[config.mk]
export PLATFORM = ihp-sg13g2
export DESIGN_NAME = dmem_port_arbiter_flat
export DESIGN_NICKNAME = d
export VERILOG_FILES = /design/src/rtl/dmem_port_arbiter_pkg.sv /design/src/rtl/dmem_port_arbiter_if.sv /design/src/rtl/dmem_port_arbiter_starve_ctr.sv /design/src/rtl/dmem_port_arbiter.sv /design/src/flat_wrapper.sv
export SDC_FILE = /design/constraint.sdc
export NUM_CORES = 1
export LEC_CHECK = 0
export ABC_CLOCK_PERIOD_IN_PS = 5200
export BUFFER_PORTS_ARGS = -buffer_cell sg13g2_buf_2
export CAP_MARGIN = 20
export CORE_ASPECT_RATIO = 1.1
export CORE_MARGIN = 20
export CORE_UTILIZATION = 50
export DETAILED_ROUTE_END_ITERATION = 7
export PLACE_DENSITY = 0.92
export SKIP_LAST_GASP = 1
export SYNTH_ARGS = -nofsm -noshare
export SYNTH_HDL_FRONTEND = slang
export SYNTH_SLANG_ARGS = --single-unit
[constraint.sdc]
create_clock -name clk -period 5.2 [get_ports clk]
set_input_delay 1.04 -clock clk [delete_from_list [all_inputs] [get_ports clk]]
set_output_delay 1.04 -clock clk [all_outputs]
set_load 0.02 [all_outputs]
[src/rtl/dmem_port_arbiter_pkg.sv]
// Shared types and helpers for the data-memory port arbiter.
package dmem_arb_pkg;

  // Arbiter transaction phases.
  typedef enum logic [1:0] {
    ST_IDLE  = 2'd0,
    ST_ISSUE = 2'd1,
    ST_WAIT  = 2'd2
  } arb_state_e;

  // Requester identities: core load/store unit and program/data loader.
  typedef enum logic {
    PORT_CORE = 1'b0,
    PORT_LOAD = 1'b1
  } port_id_e;

  // Bits needed to hold a count from 0 up to and including max_val.
  function automatic int cnt_width(input int max_val);
    return (max_val < 1) ? 1 : $clog2(max_val + 1);
  endfunction

endpackage

[src/rtl/dmem_port_arbiter_if.sv]
// Requester-side bus of the data-memory arbiter: command in, grant/response out.
interface dmem_req_if #(
  parameter int ADDR_W = 32,
  parameter int DATA_W = 32
);
  logic              req;
  logic              we;
  logic [ADDR_W-1:0] addr;
  logic [DATA_W-1:0] wdata;
  logic              gnt;
  logic              rvalid;
  logic [DATA_W-1:0] rdata;

  // Requester side drives the command and observes grant/response.
  modport master (
    output req, we, addr, wdata,
    input  gnt, rvalid, rdata
  );

  // Arbiter side accepts the command and returns grant/response.
  modport slave (
    input  req, we, addr, wdata,
    output gnt, rvalid, rdata
  );
endinterface

[src/rtl/dmem_port_arbiter_starve_ctr.sv]
// Saturating loss counter for the low-priority port; raises force_o once the
// loader has lost STARVE_LIM arbitrations in a row.
module dmem_arb_starve_ctr
  import dmem_arb_pkg::*;
#(
  parameter int STARVE_LIM = 4
) (
  input  logic clk,
  input  logic reset,
  input  logic inc_i,
  input  logic clr_i,
  output logic force_o
);

  localparam int CW = cnt_width(STARVE_LIM);

  logic [CW-1:0] cnt_q;
  logic [CW-1:0] cnt_d;

  // Clear wins over increment; increment stops at the limit.
  always_comb begin
    cnt_d = cnt_q;
    if (clr_i) begin
      cnt_d = '0;
    end else if (inc_i && (cnt_q < CW'(STARVE_LIM))) begin
      cnt_d = cnt_q + CW'(1);
    end
  end

  // Counter register.
  always_ff @(posedge clk or posedge reset) begin
    if (reset) begin
      cnt_q <= '0;
    end else begin
      cnt_q <= cnt_d;
    end
  end

  assign force_o = (cnt_q >= CW'(STARVE_LIM));

endmodule

[src/rtl/dmem_port_arbiter.sv]
// Two-requester arbiter in front of the single-port data memory. Port 0 (core)
// has fixed priority, port 1 (loader) is forced through after repeated losses.
// One transaction in flight: IDLE -> ISSUE -> (WAIT for reads) -> IDLE.
module dmem_port_arbiter
  import dmem_arb_pkg::*;
#(
  parameter int ADDR_W     = 32,
  parameter int DATA_W     = 32,
  parameter int RD_LAT     = 1,
  parameter int STARVE_LIM = 4
) (
  input  logic              clk,
  input  logic              reset,
  dmem_req_if.slave         port0,
  dmem_req_if.slave         port1,
  output logic              mem_re_o,
  output logic              mem_we_o,
  output logic [ADDR_W-1:0] mem_addr_o,
  output logic [DATA_W-1:0] mem_wdata_o,
  input  logic [DATA_W-1:0] mem_rdata_i,
  output logic              busy_o
);

  localparam int WAIT_W = cnt_width(RD_LAT);

  arb_state_e        state_q,      state_d;
  port_id_e          port_q,       port_d;
  logic              held_we_q,    held_we_d;
  logic [ADDR_W-1:0] held_addr_q,  held_addr_d;
  logic [DATA_W-1:0] held_wdata_q, held_wdata_d;
  logic [WAIT_W-1:0] wait_cnt_q,   wait_cnt_d;
  logic              gnt0_q,       gnt0_d;
  logic              gnt1_q,       gnt1_d;
  logic              rvalid0_q,    rvalid0_d;
  logic              rvalid1_q,    rvalid1_d;
  logic [DATA_W-1:0] rdata0_q,     rdata0_d;
  logic [DATA_W-1:0] rdata1_q,     rdata1_d;

  logic starve_inc;
  logic starve_clr;
  logic starve_force;
  logic pick_load;

  // Loader wins when it is alone, or when it has been starved long enough.
  assign pick_load = port1.req && (!port0.req || starve_force);

  dmem_arb_starve_ctr #(
    .STARVE_LIM(STARVE_LIM)
  ) u_starve (
    .clk    (clk),
    .reset  (reset),
    .inc_i  (starve_inc),
    .clr_i  (starve_clr),
    .force_o(starve_force)
  );

  // Next-state, arbitration, command latch and response capture.
  always_comb begin
    state_d      = state_q;
    port_d       = port_q;
    held_we_d    = held_we_q;
    held_addr_d  = held_addr_q;
    held_wdata_d = held_wdata_q;
    wait_cnt_d   = wait_cnt_q;
    gnt0_d       = 1'b0;
    gnt1_d       = 1'b0;
    rvalid0_d    = 1'b0;
    rvalid1_d    = 1'b0;
    rdata0_d     = rdata0_q;
    rdata1_d     = rdata1_q;
    starve_inc   = 1'b0;
    starve_clr   = 1'b0;

    case (state_q)
      ST_IDLE: begin
        if (port0.req || port1.req) begin
          state_d = ST_ISSUE;
          if (pick_load) begin
            port_d       = PORT_LOAD;
            held_we_d    = port1.we;
            held_addr_d  = port1.addr;
            held_wdata_d = port1.wdata;
            gnt1_d       = 1'b1;
            starve_clr   = 1'b1;
          end else begin
            port_d       = PORT_CORE;
            held_we_d    = port0.we;
            held_addr_d  = port0.addr;
            held_wdata_d = port0.wdata;
            gnt0_d       = 1'b1;
            // Only a loss against a waiting loader counts as starvation.
            starve_inc   = port1.req;
          end
        end
      end

      ST_ISSUE: begin
        if (held_we_q) begin
          state_d = ST_IDLE;
        end else begin
          state_d    = ST_WAIT;
          wait_cnt_d = WAIT_W'(RD_LAT);
        end
      end

      ST_WAIT: begin
        if (wait_cnt_q == WAIT_W'(1)) begin
          state_d = ST_IDLE;
          if (port_q == PORT_LOAD) begin
            rvalid1_d = 1'b1;
            rdata1_d  = mem_rdata_i;
          end else begin
            rvalid0_d = 1'b1;
            rdata0_d  = mem_rdata_i;
          end
        end else begin
          wait_cnt_d = wait_cnt_q - WAIT_W'(1);
        end
      end

      default: begin
        state_d = ST_IDLE;
      end
    endcase
  end

  // FSM state and in-flight bookkeeping.
  always_ff @(posedge clk or posedge reset) begin
    if (reset) begin
      state_q    <= ST_IDLE;
      port_q     <= PORT_CORE;
      wait_cnt_q <= '0;
    end else begin
      state_q    <= state_d;
      port_q     <= port_d;
      wait_cnt_q <= wait_cnt_d;
    end
  end

  // Held command: drives the memory address/data during ISSUE.
  always_ff @(posedge clk or posedge reset) begin
    if (reset) begin
      held_we_q    <= 1'b0;
      held_addr_q  <= '0;
      held_wdata_q <= '0;
    end else begin
      held_we_q    <= held_we_d;
      held_addr_q  <= held_addr_d;
      held_wdata_q <= held_wdata_d;
    end
  end

  // Grant and read-response registers; rdata holds until that port's next read.
  always_ff @(posedge clk or posedge reset) begin
    if (reset) begin
      gnt0_q    <= 1'b0;
      gnt1_q    <= 1'b0;
      rvalid0_q <= 1'b0;
      rvalid1_q <= 1'b0;
      rdata0_q  <= '0;
      rdata1_q  <= '0;
    end else begin
      gnt0_q    <= gnt0_d;
      gnt1_q    <= gnt1_d;
      rvalid0_q <= rvalid0_d;
      rvalid1_q <= rvalid1_d;
      rdata0_q  <= rdata0_d;
      rdata1_q  <= rdata1_d;
    end
  end

  // Strobes decode straight from the state register so a reset kills them at once.
  assign mem_we_o    = (state_q == ST_ISSUE) &&  held_we_q;
  assign mem_re_o    = (state_q == ST_ISSUE) && !held_we_q;
  assign mem_addr_o  = held_addr_q;
  assign mem_wdata_o = held_wdata_q;
  assign busy_o      = (state_q != ST_IDLE);

  assign port0.gnt    = gnt0_q;
  assign port1.gnt    = gnt1_q;
  assign port0.rvalid = rvalid0_q;
  assign port1.rvalid = rvalid1_q;
  assign port0.rdata  = rdata0_q;
  assign port1.rdata  = rdata1_q;

endmodule

[src/flat_wrapper.sv]
// flat-port wrapper written by rule: the top's interface ports become plain ports
module dmem_port_arbiter_flat import dmem_arb_pkg::*;
#(
  parameter int ADDR_W     = 32,
  parameter int DATA_W     = 32,
  parameter int RD_LAT     = 1,
  parameter int STARVE_LIM = 4
)
  (clk, reset, mem_re_o, mem_we_o, mem_addr_o, mem_wdata_o, mem_rdata_i, busy_o, port0_req, port0_we, port0_addr, port0_wdata, port0_gnt, port0_rvalid, port0_rdata, port1_req, port1_we, port1_addr, port1_wdata, port1_gnt, port1_rvalid, port1_rdata);
  dmem_req_if #(.ADDR_W(ADDR_W), .DATA_W(DATA_W)) port0_i ();
  dmem_req_if #(.ADDR_W(ADDR_W), .DATA_W(DATA_W)) port1_i ();
  input  logic clk;
  input  logic reset;
  output logic mem_re_o;
  output logic mem_we_o;
  output logic [ADDR_W-1:0] mem_addr_o;
  output logic [DATA_W-1:0] mem_wdata_o;
  input  logic [DATA_W-1:0] mem_rdata_i;
  output logic busy_o;
  input wire logic [$bits(port0_i.req)-1:0] port0_req;
  input wire logic [$bits(port0_i.we)-1:0] port0_we;
  input wire logic [$bits(port0_i.addr)-1:0] port0_addr;
  input wire logic [$bits(port0_i.wdata)-1:0] port0_wdata;
  output wire logic [$bits(port0_i.gnt)-1:0] port0_gnt;
  output wire logic [$bits(port0_i.rvalid)-1:0] port0_rvalid;
  output wire logic [$bits(port0_i.rdata)-1:0] port0_rdata;
  input wire logic [$bits(port1_i.req)-1:0] port1_req;
  input wire logic [$bits(port1_i.we)-1:0] port1_we;
  input wire logic [$bits(port1_i.addr)-1:0] port1_addr;
  input wire logic [$bits(port1_i.wdata)-1:0] port1_wdata;
  output wire logic [$bits(port1_i.gnt)-1:0] port1_gnt;
  output wire logic [$bits(port1_i.rvalid)-1:0] port1_rvalid;
  output wire logic [$bits(port1_i.rdata)-1:0] port1_rdata;
  assign port0_i.req = port0_req;
  assign port0_i.we = port0_we;
  assign port0_i.addr = port0_addr;
  assign port0_i.wdata = port0_wdata;
  assign port0_gnt = port0_i.gnt;
  assign port0_rvalid = port0_i.rvalid;
  assign port0_rdata = port0_i.rdata;
  assign port1_i.req = port1_req;
  assign port1_i.we = port1_we;
  assign port1_i.addr = port1_addr;
  assign port1_i.wdata = port1_wdata;
  assign port1_gnt = port1_i.gnt;
  assign port1_rvalid = port1_i.rvalid;
  assign port1_rdata = port1_i.rdata;
  dmem_port_arbiter #(.ADDR_W(ADDR_W), .DATA_W(DATA_W), .RD_LAT(RD_LAT), .STARVE_LIM(STARVE_LIM)) u_core (.clk(clk), .reset(reset), .port0(port0_i), .port1(port1_i), .mem_re_o(mem_re_o), .mem_we_o(mem_we_o), .mem_addr_o(mem_addr_o), .mem_wdata_o(mem_wdata_o), .mem_rdata_i(mem_rdata_i), .busy_o(busy_o));
endmodule
Yosys cells after proc, flatten, opt, wreduce, memory -nomap -nowiden
Cells that the tools add are included.

cells by class
  add/subtract/negate cells = 2
  order comparisons = 2
  equal/unequal tests = 5
  mux-type cells = 27
  bitwise gates (word level) = 1
  reduce and logical (&&, ||, !) cells = 17

operators with widths
  kind                                                      number
  two-way mux 32 bit                                        2
  two-way mux 1 bit                                         18
  two-way mux 2 bit                                         3
  two-way mux 3 bit                                         2
  one-hot mux 2 bit (3 select lines)                        1
  AND reduction 2 bit                                       3
  AND reduction 3 bit                                       2
  nonzero test 2 bit                                        3
  logical AND 1 bit                                         4
  inequality test 2 x 1 -> 1 bit, second input constant     2
  adder 3 x 1 -> 3 bit, second input constant               1
  greater-or-equal comparator 3 bit, second input constant  1
  < comparator 3 bit, second input constant                 1
  equality test 2 x 1 -> 1 bit, second input constant       1
  equality test 2 bit, second input constant                1
  logical NOT 1 bit                                         2
  logical NOT 2 bit                                         1
  logical OR 1 bit                                          2
  inequality test 2 bit, second input constant              1
  one-hot mux 1 bit (2 select lines)                        1
  NOT 1 bit                                                 1
  subtractor 1 bit, second input constant                   1

storage, ports and cells
  bits in registers = 140
  bits of input ports = 166
  output and inout bits = 135
  logic and storage cells = 67

Longest topological paths before layout
Gate-level depths: netlist of run 1.

  word-level depth = 9
  depth in mapped cells = 7
  depth with buffers taken out = 4

Cells and area by module
Synthesis of run 1 repeated with hierarchy kept, for this count alone.

second synthesis, totals
  cells, all modules = 565
  area, all modules = 11953.3 um2

modules (own cells, without submodules)
  module               times used  cells an instance  area an instance (um2)  seq. area each (um2)
  dmem_port_arbiter    1           552                11712.0                 6711.5
  dmem_arb_starve_ctr  1           13                 241.3                   147.0

Worst setup path before layout of run 1
OpenSTA, ideal clock, no wires.

  kind = input port to flip-flop
  start point = input port0_req
  end point = register u_core.held_addr_q[10] (netlist: u_core.mem_addr_o[10])
  library setup time = 0.122 ns
  arrival = 1.546 ns
  data required time = 5.078 ns
  path slack = 3.532 ns
  cell stages on the path = 7
  path buffers = 4
  cells stage by stage = buf_4 > nand2b_1 > buf_4 > buf_8 > buf_8 > nand4_1 > nand3_1

on the way
  word-level cells in the longest chain between the ends = 4
  elaborated cells between the ends (all ways) = 6
  those cells by class = mux: 1; reduce/logical: 5

ends and longest elaborated chain
  item                    line                      text
  start: declaration      flat_wrapper.sv:20        input wire logic [$bits(port0_i.req)-1:0] port0_req;
  logical NOT 1 bit       dmem_port_arbiter.sv:45   assign pick_load = port1.req && (!port0.req || starve_force);
  logical OR 1 bit        dmem_port_arbiter.sv:45
  logical AND 1 bit       dmem_port_arbiter.sv:45
  two-way mux 32 bit      dmem_port_arbiter.sv:78   if (pick_load) begin
  end signal: assignment  dmem_port_arbiter.sv:148  held_addr_q <= held_addr_d;
  end: declaration        dmem_port_arbiter.sv:29   logic [ADDR_W-1:0] held_addr_q, held_addr_d;

Parallel ways exist; a longest one is shown, timed or not.
A chain may end at the register's enable or synchronous reset.

Worst setup path after layout of run 1
  start point = input port1_req
  end point = register u_core.held_wdata_q[30] (netlist: u_core.mem_wdata_o[30])

on the way
  word-level cells in the longest chain between the ends = 2
  elaborated cells between the ends (all ways) = 4
  those cells by class = mux: 1; reduce/logical: 3

ends and longest elaborated chain
  item                                                       line                                              text
  start: declaration                                         flat_wrapper.sv:27                                input wire logic [$bits(port1_i.req)-1:0] port1_req;
  logical AND 1 bit or logical OR 1 bit (tied branches)      dmem_port_arbiter.sv:45, dmem_port_arbiter.sv:76
  two-way mux 32 bit or AND reduction 2 bit (tied branches)  --
  end signal: assignment                                     dmem_port_arbiter.sv:149                          held_wdata_q <= held_wdata_d;
  end: declaration                                           dmem_port_arbiter.sv:30                           logic [DATA_W-1:0] held_wdata_q, held_wdata_d;

Parallel ways exist; a longest one is shown, timed or not.

==> results.md, run 1 <==
- The initial antenna violation count is 0.
- The clock passes through at most 3 buffers.
- The sum of overflow across all layers after global routing is 0.
- The fraction of the cycle the final worst path needs is 0.394.
- The wire-length estimate of the detail-placed layout is about 26000 um.
- The worst endpoint data arrival time is between 2 and 2.5 ns.
- The slew of the pin with the lowest slew margin is around 0.3 ns.
- Setup violations remaining at the end of the flow were counted as 0.
- The final hold violation count came to 0.
- The critical path capture point type is a flop.
- A synthesized cell averages 21.2 um2.
- The top-level port count is approximately 300.
- In this run the critical register-to-register path is launched from u_core.state_q[1]$_DFFE_PP0P_.
- After synthesis, the share of cell area in mux cells is 0.0981.
- Summing internal, switching and leakage power gives 5.28 mW.
- The mapped netlist covers ~0.012 mm2.
- The synthesized design contains between 100 and 150 register bits.
- The complex-gate fraction of the synthesized area is 0.0538.
- The initial utilization of the core area, before any placement, comes to 0.512.
- The time the final worst path needs with I/O delays and setup is just over 2 ns.
- Clock latency on the worst-skew pair, taken at its later pin, is between 0.3 and 0.4 ns.
- The worst supply voltage drop on vdd is 3.55 mV.
- Across every metal layer, demand over resource in global routing totals 0.115.
- The number of standard-cell rows in the floorplan is 42.
- At the end of routability-driven placement, the weighted congestion stood at around 0.65.
- The flow ran to the end, but the final reports show violations.
- The max-slew violation count came to 0.
- From synthesis to final layout, the design area changed by 34.5%.
- The worst setup path is launched from a primary input.
- The worst-case register-to-register setup slack is roughly 3.4 ns.
- The die covers about 0.038 mm2.
- The number of max-fanout violations in the final report is 1.
- The worst setup path startpoint is port1_req.
- The register clock-pin slew on the reported worst setup and hold paths is about 0.02 ns.
- The worst register-to-register path ends at u_core.mem_addr_o[13]$_DFFE_PP0P_.
- The instance count of the mapped netlist is ~560.
- The Metal4 wire length is 1260 um.
- After detailed routing, the total wire length is 33500 um.
- The leakage component of the power is 606 nW.
- The required time of the critical path is 5.43 ns.
- The count of synthesis-stage warnings from yosys is 1.
- The number of global-route vias before repair is about 6500.
- The share of the Yosys chip area taken by registers is 0.574.
- The path class of the lowest-slack min-delay path is reg2reg.
- In this run the clock root is driven by a buf_8.
- Once the clock tree was built, the setup fixing pass inserted 0 buffers.
- The footprint of the flip-flops and latches is between 0.006 and 0.007 mm2.
- The count of different cell masters after synthesis is 27.
- The combinational family with the most area after synthesis is simple AND/OR/NAND/NOR gates.
- The fraction of final layout cells sized beyond drive strength 1 is 0.371.
- The CTS tree is built.
- The final reports fail on max-fanout violations.
- Counting cells, the worst reg-to-reg path comes to 9.
- Across the run, the number of max-cap violations was 0.
- The count of routing violations after the opening detailed-route iteration is ~380.
- Of the total synthesized cell area, the portion taken by XOR and XNOR cells is 0.
- The number of hold-repair buffers added at the cts stage is 0.
- After detailed routing, the average wire length per cell comes to between 30 and 40 um.
- The H-tree depth is 5.
- The chip width is around 190 um.
- The number of sinks handled by clock tree synthesis is 140.
- The sum of negative setup slack is 0 ns.
- Summing all multi-input logic gate instances after layout gives between 0.004 and 0.005 mm2.
- The total via count in the routed design is 6300.
- Buffers inserted during clock tree synthesis total between 40 and 50.
- The final worst setup slack is between 3 and 4 ns.
- The largest driver fanout on the critical path is 8.
- Buffers placed on the I/O ports in this run total 300.
- The worst pin sits at a relative slew slack of 0.882.
- The library cell used most frequently in the layout, excluding fill and tap cells, is buf_2.
- Counting the fill cells in the layout gives 985.
- The die is 202 um tall.
- The antenna cell count is 0.
- The first detailed-routing pass took 5 iterations.
- The largest net degree at the start of global routing is 17.
- Between clock sinks in the finished design, the worst skew comes to slightly above 0.005 ns.
- The capturing element of the worst setup path is u_core.mem_wdata_o[30]$_DFFE_PP0P_.
- Once the clock tree was built, the resizer swapped 0 gates to a different size.
- The maximum clock frequency is around 0.49 GHz.
- After detailed routing, the wire length on Metal2 is around 16000 um.
- The net count after synthesis is 730.
- Once detail routing completed, the nets flagged for antenna violations numbered 0.
- In the layout the commonest cells are buf_2, dfrbpq_1, nand4_1, buf_1, o21ai_1.
- The power density over the cells is between 300 and 400 mW/mm2.
- The number of well taps is 0.
- The Metal3 layer wire length in the routed design is 16100 um.
- The critical path in this run is classified as in2reg.
- The post-synthesis simple-gate area fraction is 0.188.
- After detailed routing, the number of remaining DRC violations is 0.
- Dividing the detail-routed via count by the number of cells gives around 6.5.
- Setup repair after global routing left no endpoint under its margin.
- Prior to clock tree synthesis, the placed netlist has a worst setup slack of 2.81 ns.
- The core box area is 0.0233 mm2.
- The net count of the finished layout is between 1000 and 1500.
- The first global-routing pass estimated 49600 um of wire.
-- layer usage --
layer	part of all wire	track usage
Metal5	0.00039	0
Metal4	0.038	0.00281
Metal3	0.48	0.195
Metal2	0.48	0.272
-- sequential cells by signal, summed over array words and instances (netlist names) --
register	count
u_core.u_starve.cnt_q	3
u_core.wait_cnt_q	1
u_core.port0.rdata	32
u_core.port0.gnt	1
u_core.held_we_q	1
u_core.mem_addr_o	32
u_core.port_q	1
u_core.port1.gnt	1
u_core.state_q	2
u_core.port0.rvalid	1
u_core.port1.rvalid	1
u_core.port1.rdata	32
u_core.mem_wdata_o	32
-- critical path, cell delays in order --
cell     delay, ns
buf_2         0.09
buf_1         0.11
buf_1         0.16
buf_1         0.17
buf_1         0.17
buf_1         0.14
buf_1         0.18
nand4_1       0.15
nand3_1       0.08
-- logic make-up (layout without fill, tap and decap cells) --
group                  Yosys count  in the layout
AOI/OAI and AO/OA               70             70
buffers and inverters           72            480
DFF                            140            140
muxes                           64             64
and+or+nand+nor                218            218
-- power breakdown --
part / total, mW / internal, mW / switching [mW]
combinational: 1.61 / 0.653 / 0.953
clock: 1.31 / 0.917 / 0.394
sequential: 2.36 / 2.17 / 0.190
total: 5.28 / 3.74 / 1.54
-- per-stage QoR --
stage,area (um2),utilization,hold WS [ns],cells
after floorplan,11900,-,0.286,564
after global placement,14500,0.622,0.299,911
after detailed placement,14500,0.622,0.302,911
after CTS,16100,0.689,0.310,972
after global routing,16100,0.689,0.320,972
final,16100,0.689,0.307,972
-- worst min-delay path by stage --
stage / from / slack [ns] / to / cells past startpoint
after floorplan: u_core.u_starve.cnt_q[1]$_DFFE_PP0P_ / 0.29 / u_core.u_starve.cnt_q[1]$_DFFE_PP0P_ / 2
after global placement: u_core.mem_addr_o[31]$_DFFE_PP0P_ / 0.30 / u_core.mem_addr_o[31]$_DFFE_PP0P_ / 2
after detailed placement: u_core.mem_addr_o[15]$_DFFE_PP0P_ / 0.30 / u_core.mem_addr_o[15]$_DFFE_PP0P_ / 2
after CTS: u_core.mem_addr_o[15]$_DFFE_PP0P_ / 0.31 / u_core.mem_addr_o[15]$_DFFE_PP0P_ / 2
after global routing: u_core.port0.rdata[16]$_DFFE_PP0P_ / 0.32 / u_core.port0.rdata[16]$_DFFE_PP0P_ / 1
final: u_core.mem_wdata_o[2]$_DFFE_PP0P_ / 0.31 / u_core.mem_wdata_o[2]$_DFFE_PP0P_ / 2
-- cell type report --
cell class	count	area share
clock buffer	49	0.0936
clock inverter	12	0.00407
inverter	4	0.00169
multi-input combinational	352	0.252
sequential	140	0.427
timing repair buffer	415	0.221
-- Yosys cell counts --
| cell type | number | share of area |
|---|---|---|
| mux2_1 | 58 | 0.088 |
| o21ai_1 | 67 | 0.051 |
| nor2_1 | 1 | 0.00061 |
| nor2_2 | 2 | 0.0018 |
| nand2_1 | 3 | 0.0018 |
| nand2b_1 | 4 | 0.0030 |
| a21o_1 | 2 | 0.0021 |
| a21oi_1 | 1 | 0.00076 |
| nand2_2 | 1 | 0.00091 |
| buf_4 | 8 | 0.0097 |
| buf_16 | 6 | 0.023 |
| inv_4 | 1 | 0.00091 |
| nand4_1 | 130 | 0.12 |
| nor4_1 | 2 | 0.0018 |
| mux2_2 | 6 | 0.010 |
| inv_1 | 3 | 0.0014 |
| dfrbpq_1 | 140 | 0.57 |
| nor2b_2 | 1 | 0.0011 |
| and2_1 | 1 | 0.00076 |
| buf_2 | 32 | 0.024 |
| buf_1 | 12 | 0.0073 |
| or3_1 | 1 | 0.0011 |
| buf_8 | 10 | 0.020 |
| nand3_1 | 65 | 0.049 |
| nor2b_1 | 2 | 0.0015 |
| and3_1 | 4 | 0.0043 |
| or3_2 | 1 | 0.0012 |
No activity file was read; power rests on OpenSTA's default activity.
==> run 2, diff against run 1 <==
--- a/config.mk
+++ b/config.mk
@@ -5,14 +5,14 @@
 export SDC_FILE = /design/constraint.sdc
 export NUM_CORES = 1
 export LEC_CHECK = 0
-export ABC_CLOCK_PERIOD_IN_PS = 5200
+export ABC_CLOCK_PERIOD_IN_PS = 1750
 export BUFFER_PORTS_ARGS = -buffer_cell sg13g2_buf_2
 export CAP_MARGIN = 20
 export CORE_ASPECT_RATIO = 1.1
 export CORE_MARGIN = 20
-export CORE_UTILIZATION = 50
+export CORE_UTILIZATION = 45
 export DETAILED_ROUTE_END_ITERATION = 7
-export PLACE_DENSITY = 0.92
+export PLACE_DENSITY = 0.88
 export SKIP_LAST_GASP = 1
 export SYNTH_ARGS = -nofsm -noshare
 export SYNTH_HDL_FRONTEND = slang
==> constraint.sdc (replaced) <==
create_clock -name clk -period 1.75 [get_ports clk]
set_input_delay 0.35 -clock clk [delete_from_list [all_inputs] [get_ports clk]]
set_output_delay 0.35 -clock clk [all_outputs]
set_load 0.02 [all_outputs]
==> run 2 against run 1 <==
Effect of this change: the run still ends with max-fanout violations unresolved; largest cell class unchanged; global-route usage is 0.95 points lower; via count increased by 0.21%; core utilization shrank 6.0 points; first-iteration DRC count increased by 22%; highest routed layer unchanged; total power grew to 3.0 times the previous value; clock power grew to 3.0 times the previous value; clock skew rose by 0.0031 ns.
==> results.md, run 2 (synthesis results as in run 1) <==
- The run finished, with violations left.
- The checks that failed: max-fanout violations.
- The area of the die is 0.0412 mm2 (+8.8%).
- In this run the most critical hold path is launched from mem_rdata_i[1].
- The required time of the critical path is 1.40 ns (-4.03 ns).
- The number of global-route vias before repair is 6197 (-4.6%).
- The worst setup path startpoint is u_core.state_q[1]$_DFFE_PP0P_.
- The total iterations of the first detailed-routing run is 5 (unchanged).
- The via density per instance is 6.40 (-1.3%).
- The worst setup path is launched from a flop.
- The time the final worst path needs with I/O delays and setup is approximately 1.5 ns.
- The critical path capture point type is an output port.
- The quantity of gates resized following cts is 0 (unchanged).
- The leakage component of the power was 738 nW (+22%).
- The total via count in the routed design is 6313 (+0.21%).
- The power density over the cells is 968 mW/mm2 (+190%).
- The register clock-pin slew on the reported worst setup and hold paths is 0.02 ns (about the same).
- The number of CTS-inserted buffers is 49 (unchanged).
- The final antenna-violating net count is 0 (unchanged).
- The path class of the lowest-slack min-delay path is in2reg.
- The placed standard-cell area was 0.0146 mm2 (+1.0%).
- The worst clock skew is 0.00826 ns (+0.00314 ns).
- The number of sinks handled by clock tree synthesis came to 140 (unchanged).
- The worst endpoint data arrival time was 1.15 ns (-1.13 ns).
- The maximum number of buffers from clock root to sink is 3 (unchanged).
- TritonCTS built the clock tree.
- The footprint of the flip-flops and latches is 0.00686 mm2 (unchanged).
- The number of buffers added for setup after CTS is 0 (unchanged).
- The largest driver fanout on the critical path was 7 (-1).
- The root buffer cell is buf_8.
- The top-level port count is 301 (unchanged).
- The Metal3 routing resource usage after global routing is 0.161 (-0.0343).
- The launching point of the worst reg2reg path is u_core.state_q[1]$_DFFE_PP0P_.
- The number of DRC violations after detailed routing is 0 (unchanged).
- The antenna cell count is 0 (unchanged).
- The final worst setup slack was 0.254 ns (-2.90 ns).
- The final hold violation count is 0 (unchanged).
- In the layout the commonest cells are buf_2, dfrbpq_1, nand4_1, buf_1, o21ai_1.
- The final instance area is 0.0162 mm2 (+0.94%).
- The fraction of the cycle the final worst path needs is 0.855.
- The Metal3 layer wire length in the routed design is 14500 um (-9.5%).
- The area growth from synthesis to final layout is 35.8%.
- The largest net degree at the start of global routing is 17 (unchanged).
- The type of the setup path with the least slack is reg2out.
- The Metal2 wire length is 17100 um (+5.7%).
- The pre-CTS worst setup slack came to 0.374 ns (-2.44 ns).
- The area occupied by multi-input gates came to 0.00406 mm2 (unchanged).
- The number of well taps is 0 (unchanged).
- The number of hold-repair buffers added at the cts stage is 0 (unchanged).
- The worst supply voltage drop on vdd is 9.78 mV (+180%).
- The slew of the pin with the lowest slew margin came to 0.255 ns (-0.0414 ns).
- The sum of negative setup slack is 0 ns (unchanged).
- Setup repair after global routing left no endpoint under its margin.
- The Metal4 track demand over resource is 0.00432 (+0.00151).
- The count of routing violations after the opening detailed-route iteration is 461 (+22%).
- The overall routing resource usage is 0.106 (-0.00953).
- The mean routed wirelength per cell came to 33.8 um (-2.0%).
- The Metal4 wire length is 1710 um (+35%).
- The number of input and output port buffers inserted came to 300 (unchanged).
- The number of max-fanout violations in the final report is 1 (unchanged).
- The initial antenna violation count is 0 (unchanged).
- The fraction of final layout cells sized beyond drive strength 1 is 0.379 (+0.00753).
- The layout net count came to 1143 (+1.3%).
- The worst-case headroom to the max-slew limit came to 0.898 (+0.0165).
- The initial core utilization was 0.463 (-0.0490).
- The final setup violation count is 0 (unchanged).
- The max-slew violation count is 0 (unchanged).
- The max-capacitance violation count is 0 (unchanged).
- Based on the critical path, the design can be clocked at up to ~0.67 GHz.
- The y dimension of the die came to 211 um (+4.3%).
- The chip width is 195 um (+4.3%).
- The H-tree depth came to 5 (unchanged).
- The fraction of Metal2 tracks used by global routing is 0.271 (-0.000754).
- The sum of overflow across all layers after global routing came to 0 (unchanged).
- The routability-driven placement congestion ratio came to 0.626 (-3.5%).
- The total half-perimeter wirelength after legalization and detailed placement is 26300 um (-0.77%).
- The busiest layer in global routing is Metal2.
- The core box area came to 0.0258 mm2 (+11%).
- The number of fill cells is 1240 (+26%).
- The detailed-route wire length is 33300 um (-0.53%).
- The number of standard-cell rows in the floorplan came to 44 (+4.8%).
- The first-pass GRT wire length is 48700 um (-1.9%).
- The clock latency on the worst-skew pair is 0.37 ns (about the same).
- Leaving out fill and tap cells, the most frequent cell in the layout is buf_2.
==> run 2: cell count changes in the layout (fill, tap and decap cells not counted) <==
cell,change
buf_2,+11
buf_1,+3
buf_8,+1
inv_1,-1
inv_4,+1
==> run 2: worst paths after layout <==
check | cells after the start | slack, ns | end
worst max-delay path | 4 | 0.25 | busy_o
worst min-delay path | 2 | 0.18 | u_core.port1.rdata[1]$_DFFE_PP0P_
worst max register to register | 6 | 0.41 | u_core.mem_addr_o[6]$_DFFE_PP0P_
worst min register to register | 2 | 0.31 | u_core.mem_addr_o[17]$_DFFE_PP0P_
max in group asynchronous | 4 | 0.96 | u_core.port0.rdata[24]$_DFFE_PP0P_
min in group asynchronous | 2 | 0.22 | u_core.mem_wdata_o[11]$_DFFE_PP0P_
==> run 2: layout make-up <==
| type | count | area share |
|---|---|---|
| Sequential cell | 140 | 0.423 |
| Timing Repair Buffer | 430 | 0.228 |
| Clock inverter | 12 | 0.00403 |
| Clock buffer | 49 | 0.0927 |
| Multi-Input combinational cell | 352 | 0.250 |
| Inverter | 4 | 0.00201 |
==> run 2: metal layers <==
metal   vias up  part of all wire
Metal4        2             0.051
Metal1     3100                 -
Metal3      267              0.44
Metal5        -          0.000030
Metal2     2944              0.51
==> run 2: power by group <==
part	internal (mW)	total (mW)	switching, mW
Clock	2.73	3.90	1.17
Sequential	6.45	7.03	0.575
Combinational	1.97	4.78	2.81
==> run 2: worst max-delay path, cell delays in order, from the launching register on <==
cell,delay (ns)
dfrbpq_1,0.19
nor2_2,0.21
inv_4,0.08
buf_1,0.16
buf_2,0.14
==> run 2: metrics by stage <==
step	util	hold slack (ns)	std cells	power, mW
after floorplan	-	0.286	564	9.96
after global placement	0.568	0.299	926	11.6
after detailed placement	0.568	0.302	926	11.7
after CTS	0.629	0.152	987	15.7
after global routing	0.629	0.147	987	16.3
final	0.629	0.180	987	15.7
